`config.mk`:
```
export PLATFORM = ihp-sg13g2
export DESIGN_NAME = memory_arbiter
export DESIGN_NICKNAME = d
export VERILOG_FILES = /design/src/rtl/memory_arbiter.sv
export SDC_FILE = /design/constraint.sdc
export NUM_CORES = 1
export LEC_CHECK = 0
export BUFFER_PORTS_ARGS = -buffer_cell sg13g2_buf_4
export CORE_MARGIN = 35
export CORE_UTILIZATION = 45
export DETAILED_ROUTE_END_ITERATION = 8
export GPL_ROUTABILITY_DRIVEN = 0
export HOLD_SLACK_MARGIN = 0.03
export PLACE_DENSITY_LB_ADDON = 0.1
export SKIP_LAST_GASP = 1
export SYNTH_ARGS = -nofsm -noshare
export SYNTH_HDL_FRONTEND = slang
export SYNTH_SLANG_ARGS = --single-unit
```
`constraint.sdc`:
```
create_clock -name clk -period 3.1 [get_ports clk]
set_input_delay 0.775 -clock clk [delete_from_list [all_inputs] [get_ports clk]]
set_output_delay 0.775 -clock clk [all_outputs]
set_load 0.01 [all_outputs]
```
`src/rtl/memory_arbiter.sv`:
```
// memory_arbiter
// Shares one single-port, fixed-latency RAM between the instruction-fetch
// requester (if*) and the memory-access requester (mem*). A request seen in
// IDLE is latched, issued to the RAM as a one-cycle command, the RAM latency
// is waited out, and the owner receives a one-cycle valid pulse together with
// its read data. MEM has priority; fetch is forced through after it has lost
// STARVE_LIMIT consecutive contested arbitrations.
//
// Ports
//   clk, reset                  single clock, synchronous active-high reset
//   ifReq/ifAddr                fetch read request, held until ifValid
//   ifValid/ifReadData          fetch completion pulse and fetched word
//   ifStall                     ifReq & ~ifValid (combinational)
//   memReq/memWrite/memAddr/
//   memWriteData                data request, held until memValid
//   memValid/memReadData        data completion pulse and load data
//   memStall                    memReq & ~memValid (combinational)
//   ramEnable/ramWrite/ramAddr/
//   ramWriteData                registered one-cycle RAM command
//   ramReadData                 RAM read data, valid MEM_LATENCY cycles after ramEnable
//   busy                        arbiter is not in IDLE
module memory_arbiter #(
  parameter int ADDR_WIDTH   = 32,
  parameter int DATA_WIDTH   = 32,
  parameter int MEM_LATENCY  = 2,
  parameter int STARVE_LIMIT = 4
) (
  input  logic                  clk,
  input  logic                  reset,
  input  logic                  ifReq,
  input  logic [ADDR_WIDTH-1:0] ifAddr,
  output logic                  ifValid,
  output logic [DATA_WIDTH-1:0] ifReadData,
  output logic                  ifStall,
  input  logic                  memReq,
  input  logic                  memWrite,
  input  logic [ADDR_WIDTH-1:0] memAddr,
  input  logic [DATA_WIDTH-1:0] memWriteData,
  output logic                  memValid,
  output logic [DATA_WIDTH-1:0] memReadData,
  output logic                  memStall,
  output logic                  ramEnable,
  output logic                  ramWrite,
  output logic [ADDR_WIDTH-1:0] ramAddr,
  output logic [DATA_WIDTH-1:0] ramWriteData,
  input  logic [DATA_WIDTH-1:0] ramReadData,
  output logic                  busy
);

  typedef enum logic [1:0] {
    IDLE    = 2'd0,
    ISSUE   = 2'd1,
    WAIT    = 2'd2,
    RESPOND = 2'd3
  } state_t;

  localparam logic [3:0] LATENCY_LOAD = 4'(MEM_LATENCY);
  localparam logic [2:0] STARVE_MAX   = 3'(STARVE_LIMIT);

  state_t                  state_r;
  state_t                  stateNext_s;
  logic                    grantIf_s;
  logic                    grantMem_s;
  logic                    finish_s;
  logic                    ownerMem_r;
  logic                    reqWrite_r;
  logic [2:0]              starveCount_r;
  logic [3:0]              latCount_r;
  logic                    ifValid_r;
  logic                    memValid_r;
  logic [DATA_WIDTH-1:0]   ifReadData_r;
  logic [DATA_WIDTH-1:0]   memReadData_r;
  logic                    ramEnable_r;
  logic                    ramWrite_r;
  logic [ADDR_WIDTH-1:0]   ramAddr_r;
  logic [DATA_WIDTH-1:0]   ramWriteData_r;

  // State register.
  always_ff @(posedge clk) begin
    if (reset) begin
      state_r <= IDLE;
    end else begin
      state_r <= stateNext_s;
    end
  end

  // Next-state logic, arbitration decision and completion strobe.
  always_comb begin
    stateNext_s = state_r;
    grantIf_s   = 1'b0;
    grantMem_s  = 1'b0;
    finish_s    = 1'b0;
    case (state_r)
      IDLE: begin
        if (ifReq && memReq) begin
          // Contested: MEM wins unless fetch has been starved long enough.
          if (starveCount_r == STARVE_MAX) begin
            grantIf_s = 1'b1;
          end else begin
            grantMem_s = 1'b1;
          end
          stateNext_s = ISSUE;
        end else if (ifReq) begin
          grantIf_s   = 1'b1;
          stateNext_s = ISSUE;
        end else if (memReq) begin
          grantMem_s  = 1'b1;
          stateNext_s = ISSUE;
        end else begin
          stateNext_s = IDLE;
        end
      end
      ISSUE: begin
        stateNext_s = WAIT;
      end
      WAIT: begin
        // Counter reads 1 in the cycle the RAM presents read data.
        if (latCount_r == 4'd1) begin
          finish_s    = 1'b1;
          stateNext_s = RESPOND;
        end else begin
          stateNext_s = WAIT;
        end
      end
      RESPOND: begin
        stateNext_s = IDLE;
      end
      default: begin
        stateNext_s = IDLE;
      end
    endcase
  end

  // Datapath: RAM command, latency counter, starvation counter, responses.
  always_ff @(posedge clk) begin
    if (reset) begin
      ownerMem_r     <= 1'b0;
      reqWrite_r     <= 1'b0;
      starveCount_r  <= 3'd0;
      latCount_r     <= 4'd0;
      ifValid_r      <= 1'b0;
      memValid_r     <= 1'b0;
      ifReadData_r   <= '0;
      memReadData_r  <= '0;
      ramEnable_r    <= 1'b0;
      ramWrite_r     <= 1'b0;
      ramAddr_r      <= '0;
      ramWriteData_r <= '0;
    end else begin
      // The command registers are loaded on the grant edge so that they are
      // visible exactly during the ISSUE cycle.
      ramEnable_r <= grantIf_s | grantMem_s;
      ramWrite_r  <= grantMem_s & memWrite;
      if (grantIf_s) begin
        ramAddr_r  <= ifAddr;
        ownerMem_r <= 1'b0;
        reqWrite_r <= 1'b0;
      end else if (grantMem_s) begin
        ramAddr_r      <= memAddr;
        ramWriteData_r <= memWriteData;
        ownerMem_r     <= 1'b1;
        reqWrite_r     <= memWrite;
      end

      if (grantIf_s) begin
        starveCount_r <= 3'd0;
      end else if (grantMem_s && ifReq && (starveCount_r != STARVE_MAX)) begin
        starveCount_r <= starveCount_r + 3'd1;
      end

      if (state_r == ISSUE) begin
        latCount_r <= LATENCY_LOAD;
      end else if ((state_r == WAIT) && (latCount_r != 4'd0)) begin
        latCount_r <= latCount_r - 4'd1;
      end

      ifValid_r  <= finish_s & ~ownerMem_r;
      memValid_r <= finish_s & ownerMem_r;

      // Read data registers only change when their owner completes a read.
      if (finish_s && !reqWrite_r) begin
        if (ownerMem_r) begin
          memReadData_r <= ramReadData;
        end else begin
          ifReadData_r <= ramReadData;
        end
      end
    end
  end

  assign ifValid      = ifValid_r;
  assign memValid     = memValid_r;
  assign ifReadData   = ifReadData_r;
  assign memReadData  = memReadData_r;
  assign ramEnable    = ramEnable_r;
  assign ramWrite     = ramWrite_r;
  assign ramAddr      = ramAddr_r;
  assign ramWriteData = ramWriteData_r;
  assign busy         = (state_r != IDLE);
  assign ifStall      = ifReq & ~ifValid_r;
  assign memStall     = memReq & ~memValid_r;

endmodule

```
=== After elaboration in Yosys (flattened, before gate mapping) ===
Cells that the tools add are included.

* Add/sub/neg operators: 2
* Multiply operators: 0
* Divide/modulo/power cells: 0
* $lt $le $gt $ge: 0
* Eq/ne operators: 6
* Shift operators: 0
* Muxes and demuxes: 20
* Bitwise logic cells: 10
* Reduce and logical (&&, ||, !) cells: 16

{| class="wikitable"
|+ Operator list
! operator !! number
|-
| $mux W32 || 2
|-
| $mux W1 || 15
|-
| $pmux W2 S4 || 1
|-
| $reduce_and A2 Y1 || 3
|-
| $reduce_bool A2 Y1 || 3
|-
| $and A1 B1 Y1 || 5
|-
| $logic_and A1 B1 Y1 || 5
|-
| $eq A2 B2 Y1 const B || 2
|-
| $eq A4 B1 Y1 const B || 1
|-
| $mux W2 || 2
|-
| $not A1 Y1 || 4
|-
| $reduce_bool A4 Y1 || 1
|-
| $reduce_or A2 Y1 || 2
|-
| $sub A4 B1 Y4 const B || 1
|-
| $add A3 B1 Y3 const B || 1
|-
| $eq A3 B3 Y1 const B || 1
|-
| $ne A3 B3 Y1 const B || 1
|-
| $eq A2 B1 Y1 const B || 1
|-
| $logic_not A2 Y1 || 1
|-
| $logic_not A1 Y1 || 1
|-
| $or A1 B1 Y1 || 1
|}

* Bits in registers: 143
* Bits in latches: 0
* RAM bits: 0
* Memory bits (read-only): 0
* Input bits: 133
* Memories kept: 0

=== Depth between registers and ports, before layout ===
Gate-level depths: netlist of the first run.

* Depth in word-level cells: 6
* Mapped depth: 8
* Depth with buffers taken out: 4

=== Worst setup path after synthesis of the first run ===
OpenSTA, ideal clock, no wires.

* Kind: in2out
* Start: input port ifReq
* End: output port ifStall
* Arrival: 0.892 ns
* Required time: 2.325 ns
* Path slack: 1.433 ns
* Stages on the path: 1
* Buffers on the path: 0
* Cell sequence: nor2b_1

* Word-level cells in the longest chain between the ends: 1

{| class="wikitable"
|+ Ends and longest elaborated chain
! what !! line !! source
|-
| start, declared || 30 || <nowiki>input logic ifReq,</nowiki>
|-
| $and A1 B1 Y1 || 200 || <nowiki>assign ifStall = ifReq & ~ifValid_r;</nowiki>
|-
| end, declared || 34 || <nowiki>output logic ifStall,</nowiki>
|}

No other way between the ends.

=== Final worst setup path of the first run ===
Ends and elaborated chain as after synthesis.

==> results of run 1 <==
==> how the worst max path moves through the flow <==
| stage | to | from | slack, ns |
|---|---|---|---|
| after floorplan | ifStall | ifReq | 1.43 |
| after global placement | ramAddr[28] | ifReq | 1.12 |
| after detailed placement | ramAddr[26] | ifReq | 1.07 |
| after CTS | ifStall | ifReq | 1.25 |
| after global routing | ifStall | ifReq | 1.22 |
| final | ifStall | ifReq | 1.26 |
==> state kept, by name, indices dropped and copies added (netlist names) <==
| name | count |
|---|---|
| latCount_r | 4 |
| ifReadData | 32 |
| ramWriteData | 32 |
| ramEnable | 1 |
| memReadData | 32 |
| reqWrite_r | 1 |
| ownerMem_r | 1 |
| ifValid | 1 |
| starveCount_r | 3 |
| ramAddr | 32 |
| ramWrite | 1 |
| memValid | 1 |
| state_r | 2 |
==> report_power, final <==
| group | internal [uW] | total (uW) | switching, uW |
|---|---|---|---|
| clock | 1540 | 2210 | 663 |
| sequential | 2620 | 2650 | 37.1 |
| combinational | 225 | 450 | 225 |
==> stage by stage <==
step	hold slack [ns]	area [um2]	utilization (%)
after floorplan	0.268	13300	-
after global placement	0.286	16900	64.8
after detailed placement	0.290	16900	64.8
after CTS	0.298	18500	70.9
after global routing	0.313	18500	70.9
final	0.294	18500	70.9
==> routing by layer <==
layer	part of all wire, %	global-route usage, %
Metal2	50	18.5
Metal3	49	14.4
Metal4	0.87	0
Metal5	0.29	0
==> area by class of cell <==
class	instances	area (um2)	share of cell area, %
Sequential cell	143	7010	37.8
Timing Repair Buffer	342	4420	23.8
Clock buffer	49	1500	8.12
Clock inverter	15	81.6	0.441
Multi-Input combinational cell	447	4280	23.1
Inverter	38	207	1.12
Tie cell	143	1040	5.60
==> layout by cell type, fill, tap and decap left out, types with 2 or more instances in the layout <==
cell / Yosys / routed
nor2b_1: 6 / 6
nand2b_1: 2 / 2
nor2b_2: 2 / 2
buf_1: 25 / 75
a221oi_1: 32 / 32
dfrbpq_1: 143 / 143
and2_1: 3 / 3
a21oi_1: 105 / 105
nor2_1: 9 / 9
xor2_1: 2 / 2
nor3_1: 4 / 4
nor4_1: 2 / 2
buf_8: 8 / 33
o21ai_1: 34 / 34
a21o_1: 3 / 3
nand2_2: 30 / 30
nand2_1: 135 / 135
tiehi: 1 / 143
buf_4: 13 / 267
buf_16: 1 / 16
nand4_1: 3 / 3
nand3_1: 35 / 35
a21oi_2: 31 / 31
inv_1: 38 / 53
nand2b_2: 2 / 2
==> worst reg2reg max path: stages, from the launching register on <==
cell and delay [ns]:
dfrbpq_1 0.22, nand2b_1 0.12, nor4_2 0.44, buf_1 0.33, buf_1 0.28, nand2_1 0.10
a21oi_1 0.08
==> kinds of logic after synthesis <==
family	count (synthesis)	synth area share (%)
compound gates	206	18.1
xor+xnor	2	0.237
simple gates	238	16.3
buf+inv	104	8.01
mux	1	0.148
flops	143	57.1
other cells	1	0.0591
==> results.yml, run 1 <==
outcome:
  status: "finished, violations left"
  violations: "max-fanout violations"
drt:
  via_per_inst: 5.14
  wl_mm: 34.6
  ant_nets: 0
  drt-metal2-wl_mm: 17.3
  wl_per_cell_um: 29.4
  drt_iter0_drc: 259
  route.vias.total: 6054
  firstDrtPassIters: 4
  drcViolationCount: 0
  route.metal3.wl_mm: 16.9
  wl_metal4_um: 301
yosys:
  netlist_area_um2: 12300
  synthTopCellsByArea: "dfrbpq_1 57%, nand2_1 8.0%, a21oi_1 7.8%"
  syn_area_per_cell_um2: 17.7
  yosysTopAreaCell: "dfrbpq_1"
  yosysMostFrequentCell: "dfrbpq_1"
  yosysUniqueCellTypes: 33
  yosysTopAreaCellShare_pct: 57.1
  synth-seq-area-share_pct: 57.1
  postSynthCellCount: 695
  yosys_warnings: 1
  synth-seq-cells: 143
  synth_flop_cell: "dfrbpq_1"
  ys_top_cells_by_count: "143 x dfrbpq_1, 135 x nand2_1, 105 x a21oi_1, 38 x inv_1, 35 x nand3_1"
min_path:
  hp-class: "flip-flop to flip-flop"
  min_to: "latCount_r[3]"
  min_path_cells: 2
  hold_path.startpoint: "latCount_r[3]"
critical_path:
  crit_buf_inv: 2
  crit_slowest_cell: "buf_4"
  critPathKind: "input pin to output port"
  reg2reg_from: "ownerMem_r"
  start_kind: "input pin"
  path_common_cell: "buf_4"
  reg2regPathDepth: 6
  end_kind: "output port"
  path_depth: 3
  reg2reg_to: "memReadData[6]"
  r2r_slack_ns: 1.41
  cp_top_family: "buffers and inverters"
  cp_data_arrival_time_ns: 1.07
  path_cells: "buf_4 > nor2b_1 > buf_4"
  cpPeakStageDelay_ns: 0.11
  path_max_fanout: 6
  required_ns: 2.32
place:
  place_hpwl_mm: 28.9
  post-place-ws_ns: 1.07
  dp_cells: 1113
  port_buffers: 267
sta:
  fin_crit_sh_pct: 59.4
  maxSlewViolCount: 0
  fin_crit_ns: 1.84
  fin_skew_ns: 0.00685
  rsz0062_at_grt: "false"
  hold_viol: 0
  setup_ws_ns: 1.26
  max_freq_mhz: 543
  relSlewSlack_pct: 81.0
  setup_viol: 0
  drv_fanout: 1
  tightest_slew_ns: 0.476
  timing.setup.tns_ns: 0
global_routing:
  grt_pass1_vias: 6616
  grt-ovfl-total: 0
  grt_antenna_before_repair: 0
  grt_max_degree: 17
  grt_usage_pct: 8.15
  grt_pass1_wl_mm: 49.9
clock_tree:
  clkTransAtPathRegs_ns: 0.03
  post-cts-setup-buffer-count: 0
  cts_root_buffer: "buf_8"
  holdBufCountCts: 0
  htreeDepth: 5
  insertion_delay_ns: 0.37
  cts-resized-gates: 0
  clock-sinks: 143
  ctsLongestPathBuffers: 3
  cts_tree: "built"
  cts_buffers: 49
die:
  rows: 42
  dieArea_um2: 55300
  nWellTaps: 0
  die_h_um: 235
  core_area_um2: 26100
  die_w_um: 235
  start_util_pct: 47.0
  io_pins: 268
finish:
  fin_cells: 1177
  area.growth.synth_to_final_pct: 51.0
  n_fill_cell: 1218
  layout.nets: 1297
  antennaDiodeCount: 0
  drive_above_1_share_pct: 32.5
power_and_ir_drop:
  finalPower_uw: 5310
  p_per_area_nw_per_um2: 286
  ir_drop_mv: 5.44
  power_leakage_uw: 0.630
flow_run:
  drv_cap: 0
Power figures use the tool's default switching activity.
==> run 2: changes to the inputs <==
==> constraint.sdc (replaced) <==
create_clock -name clk -period 1.85 [get_ports clk]
set_input_delay 0.4625 -clock clk [delete_from_list [all_inputs] [get_ports clk]]
set_output_delay 0.4625 -clock clk [all_outputs]
set_load 0.01 [all_outputs]
==> results.yml, run 2 (synthesis results as in run 1) <==
place:
  postPlaceCellArea_um2: 17100
  port_buffers: 267
  place_hpwl_mm: 29.1
clock_tree:
  ctsLongestPathBuffers: 3
  post-cts-setup-buffer-count: 0
  htreeDepth: 5
  insertion_delay_ns: 0.38
  cts_buffers: 49
  cts-resized-gates: 0
  clkTransAtPathRegs_ns: 0.03
  cts_root_buffer: "buf_8"
  cts_tree: "built"
  clock-sinks: 143
  holdBufCountCts: 0
die:
  rows: 42
  core_area_um2: 26100
  die_h_um: 235
  dieArea_um2: 55300
  io_pins: 268
  start_util_pct: 47.0
  nWellTaps: 0
  die_w_um: 235
power_and_ir_drop:
  netSwitchingFraction_pct: 17.7
  p_switching_uw: 1580
  combPwrFrac_pct: 8.6
  power_leakage_uw: 0.619
  p_per_area_nw_per_um2: 478
  p_int_uw: 7360
  p_clk_share_pct: 41.6
  ir_drop_mv: 6.89
  p_seq_share_pct: 49.7
sta:
  fin_skew_ns: 0.0121
  tightest_slew_ns: 0.284
  relSlewSlack_pct: 88.7
  drv_fanout: 1
  hold_viol: 0
  setup_viol: 0
  maxSlewViolCount: 0
  fin_crit_ns: 1.40
  fin_crit_sh_pct: 75.5
  max_freq_mhz: 716
  timing.setup.tns_ns: 0
  rsz0062_at_grt: "false"
outcome:
  violations: "max-fanout violations"
  status: "finished, violations left"
finish:
  antennaDiodeCount: 0
  layout.nets: 1318
  area.growth.synth_to_final_pct: 52.4
  layout_common_cells: "268 x buf_4, 143 x dfrbpq_1, 143 x tiehi, 135 x nand2_1, 105 x a21oi_1"
  drive_above_1_share_pct: 32.6
  n_fill_cell: 1225
  ff_latch_area_um2: 7010
  final_cell_area_um2: 18700
  layout_commonest_cell: "buf_4"
  multiInputGateArea_um2: 4280
drt:
  wl_mm: 34.7
  drcViolationCount: 0
  firstDrtPassIters: 4
  via_per_inst: 5.12
  wl_per_cell_um: 29.0
  drt_iter0_drc: 270
  route.vias.total: 6135
  ant_nets: 0
global_routing:
  grt_antenna_before_repair: 0
  grt_max_degree: 17
  grt_pass1_wl_mm: 50.0
  grt_usage_pct: 8.18
  grt_pass1_vias: 6548
  grt-ovfl-total: 0
critical_path:
  reg2regPathDepth: 5
  start_kind: "flip-flop"
  end_kind: "output port"
  required_ns: 1.39
  critPathKind: "flip-flop to output port"
  cp_data_arrival_time_ns: 0.93
  path_max_fanout: 8
min_path:
  min_path_cells: 3
  hp-class: "input pin to flip-flop"
flow_run:
  drv_cap: 0
==> run 2: worst paths after layout <==
check / slack (ns) / end / startpoint
hold / removal: 0.26 / memReadData[14] / ramReadData[14]
setup / recovery: 0.45 / busy / state_r[0]
hold reg to reg: 0.30 / memReadData[31] / memReadData[31]
setup reg to reg: 0.54 / ifReadData[27] / state_r[1]
==> run 2: final cells by class <==
class	instances	share of cell area [%]
Clock buffer	49	8.04
Timing Repair Buffer	363	24.6
Inverter	38	1.11
Tie cell	143	5.55
Clock inverter	15	0.437
Sequential cell	143	37.5
Multi-Input combinational cell	447	22.9
==> run 2: metal layers <==
layer   vias to the layer above  global-route usage (%)  wire [um]
Metal1                     3336                       -          -
Metal2                     2711                    18.6      17200
Metal3                       80                    14.4      17100
Metal4                        8                  0.0467        369
Metal5                        -                       0         57
==> run 2: through the flow <==
stage          utilization (%)  hold WS (ns)  setup WS (ns)  power (uW)  instances
2_1_floorplan                -         0.268          0.628        4800        837
3_3_place_gp              65.5         0.285          0.350        5230       1134
3_5_place_dp              65.5         0.291          0.291        5240       1134
4_1_cts                   71.6         0.239          0.438        8960       1198
5_1_grt                   71.6         0.233          0.375        9210       1198
6_report                  71.6         0.259          0.454        8940       1198
==> run 2: critical path, stage by stage (launching register included) <==
cell	delay (ns)
dfrbpq_1	0.23
nor2_2	0.17
inv_1	0.07
buf_4	0.09
==> run 2: power by group through the flow <==
stage	clock [uW]	sequential [uW]	combinational [uW]
detailed placement	0	4480	764
global route	3910	4450	839
CTS	3750	4440	769
global placement	0	4480	755
finish	3720	4450	770
floorplan	0	4490	317
==> run 3: changes to the inputs <==
==> constraint.sdc (replaced) <==
create_clock -name clk -period 1.37 [get_ports clk]
set_input_delay 0.3425 -clock clk [delete_from_list [all_inputs] [get_ports clk]]
set_output_delay 0.3425 -clock clk [all_outputs]
set_load 0.01 [all_outputs]
==> results.yml, run 3 (synthesis results as in run 1) <==
critical_path:
  cpPeakStageDelay_ns: 0.23
  crit_start: "state_r[0]"
  start_kind: "flip-flop"
  crit_slowest_cell: "dfrbpq_1"
  reg2reg_from: "state_r[0]"
  cp_top_family: "flip-flops"
  path_cells: "nor2_2 > buf_1 > inv_1 > buf_4"
  end_kind: "output port"
  crit_buf_inv: 3
  critPathKind: "flip-flop to output port"
  path_max_fanout: 7
  required_ns: 1.03
  cp_data_arrival_time_ns: 0.95
die:
  die_h_um: 235
  core_area_um2: 26100
  io_pins: 268
  nWellTaps: 0
  start_util_pct: 47.0
  die_w_um: 235
  dieArea_um2: 55300
  rows: 42
finish:
  multiInputGateArea_um2: 4280
  n_fill_cell: 1235
  layout_commonest_cell: "buf_4"
  antennaDiodeCount: 0
  ff_latch_area_um2: 7010
  finalCoreUtilization_pct: 72.5
  area.growth.synth_to_final_pct: 54.4
  drive_above_1_share_pct: 34.0
  layout_common_cells: "267 x buf_4, 143 x dfrbpq_1, 143 x tiehi, 135 x nand2_1, 105 x a21oi_1"
  layout.nets: 1325
sta:
  setup_viol: 0
  relSlewSlack_pct: 90.0
  tightest_slew_ns: 0.251
  fin_crit_sh_pct: 94.4
  rsz0062_at_grt: "false"
  fin_skew_ns: 0.00668
  max_freq_mhz: 773
  fin_crit_ns: 1.29
  maxSlewViolCount: 0
  drv_fanout: 1
  hold_viol: 0
  hold_ws_ns: 0.132
  timing.setup.tns_ns: 0
power_and_ir_drop:
  ir_drop_mv: 12.2
  power_leakage_uw: 0.603
  p_per_area_nw_per_um2: 635
  finalPower_uw: 12000
place:
  place_hpwl_mm: 29.3
  port_buffers: 267
outcome:
  violations: "max-fanout violations"
  status: "finished, violations left"
drt:
  drcViolationCount: 0
  wl_mm: 34.9
  route.vias.total: 6124
  firstDrtPassIters: 4
  ant_nets: 0
  drt_iter0_drc: 314
  wl_per_cell_um: 28.9
  via_per_inst: 5.08
global_routing:
  grt_pass1_wl_mm: 49.9
  grt_usage_pct: 8.18
  grt_antenna_before_repair: 0
  grt_max_degree: 17
  grt-ovfl-total: 0
  grt_pass1_vias: 6619
clock_tree:
  htreeDepth: 5
  clkTransAtPathRegs_ns: 0.02
  cts_root_buffer: "buf_8"
  clock-sinks: 143
  ctsLongestPathBuffers: 3
  cts_tree: "built"
  cts_buffers: 49
  holdBufCountCts: 0
  insertion_delay_ns: 0.37
min_path:
  hp-class: "input pin to flip-flop"
  hold_path.startpoint: "memWrite"
flow_run:
  drv_cap: 0
## run 3: worst register-to-register path, stage by stage, from the launching register on
cell,delay [ns]
dfrbpq_1,0.23
nor2_2,0.13
buf_2,0.13
nand2_1,0.21
buf_1,0.21
o21ai_1,0.12
a21oi_1,0.09
## run 3: repair_timing
action / CTS / global route
gates resized for setup: 0 / 1
setup buffers: 0 / 4
endpoints found under the setup margin: 0 / 9
## run 3: metrics by stage
step                      cells  worst slack [ns]  cell area, um2
after detailed placement   1137            0.0338           17300
after CTS                  1201            0.0478           18900
after global placement     1136            0.0657           17300
after floorplan             837             0.268           13300
final                      1205            0.0763           18900
after global routing       1205           0.00267           18900
## run 3: worst paths after layout
path | endpoint | slack, ns | cells after the start
max | busy | 0.08 | 4
min | ramWrite | 0.13 | 3
max reg2reg | ramWriteData[27] | 0.12 | 6
min reg2reg | latCount_r[3] | 0.29 | 2
## run 3: layout make-up
| class | instances | area share (%) |
|---|---|---|
| sequential | 143 | 37.0 |
| timing repair buffer | 370 | 25.5 |
| clock inverter | 15 | 0.431 |
| tie | 143 | 5.48 |
| multi-input combinational | 447 | 22.6 |
| clock buffer | 49 | 7.94 |
| inverter | 38 | 1.09 |
## run 3: routing by layer
layer | GRT usage (%) | share of wire (%) | vias up | wire [um]
Metal1 | - | - | 3346 | -
Metal2 | 18.5 | 49 | 2704 | 17300
Metal3 | 14.6 | 49 | 74 | 17200
Metal5 | 0 | 0 | - | 0
Metal4 | 0 | 1.2 | 0 | 420
## run 3: where the power goes
group | total (uW) | internal (uW) | switching (uW)
combinational | 1050 | 540 | 514
clock | 4970 | 3490 | 1480
sequential | 6000 | 5920 | 83.1
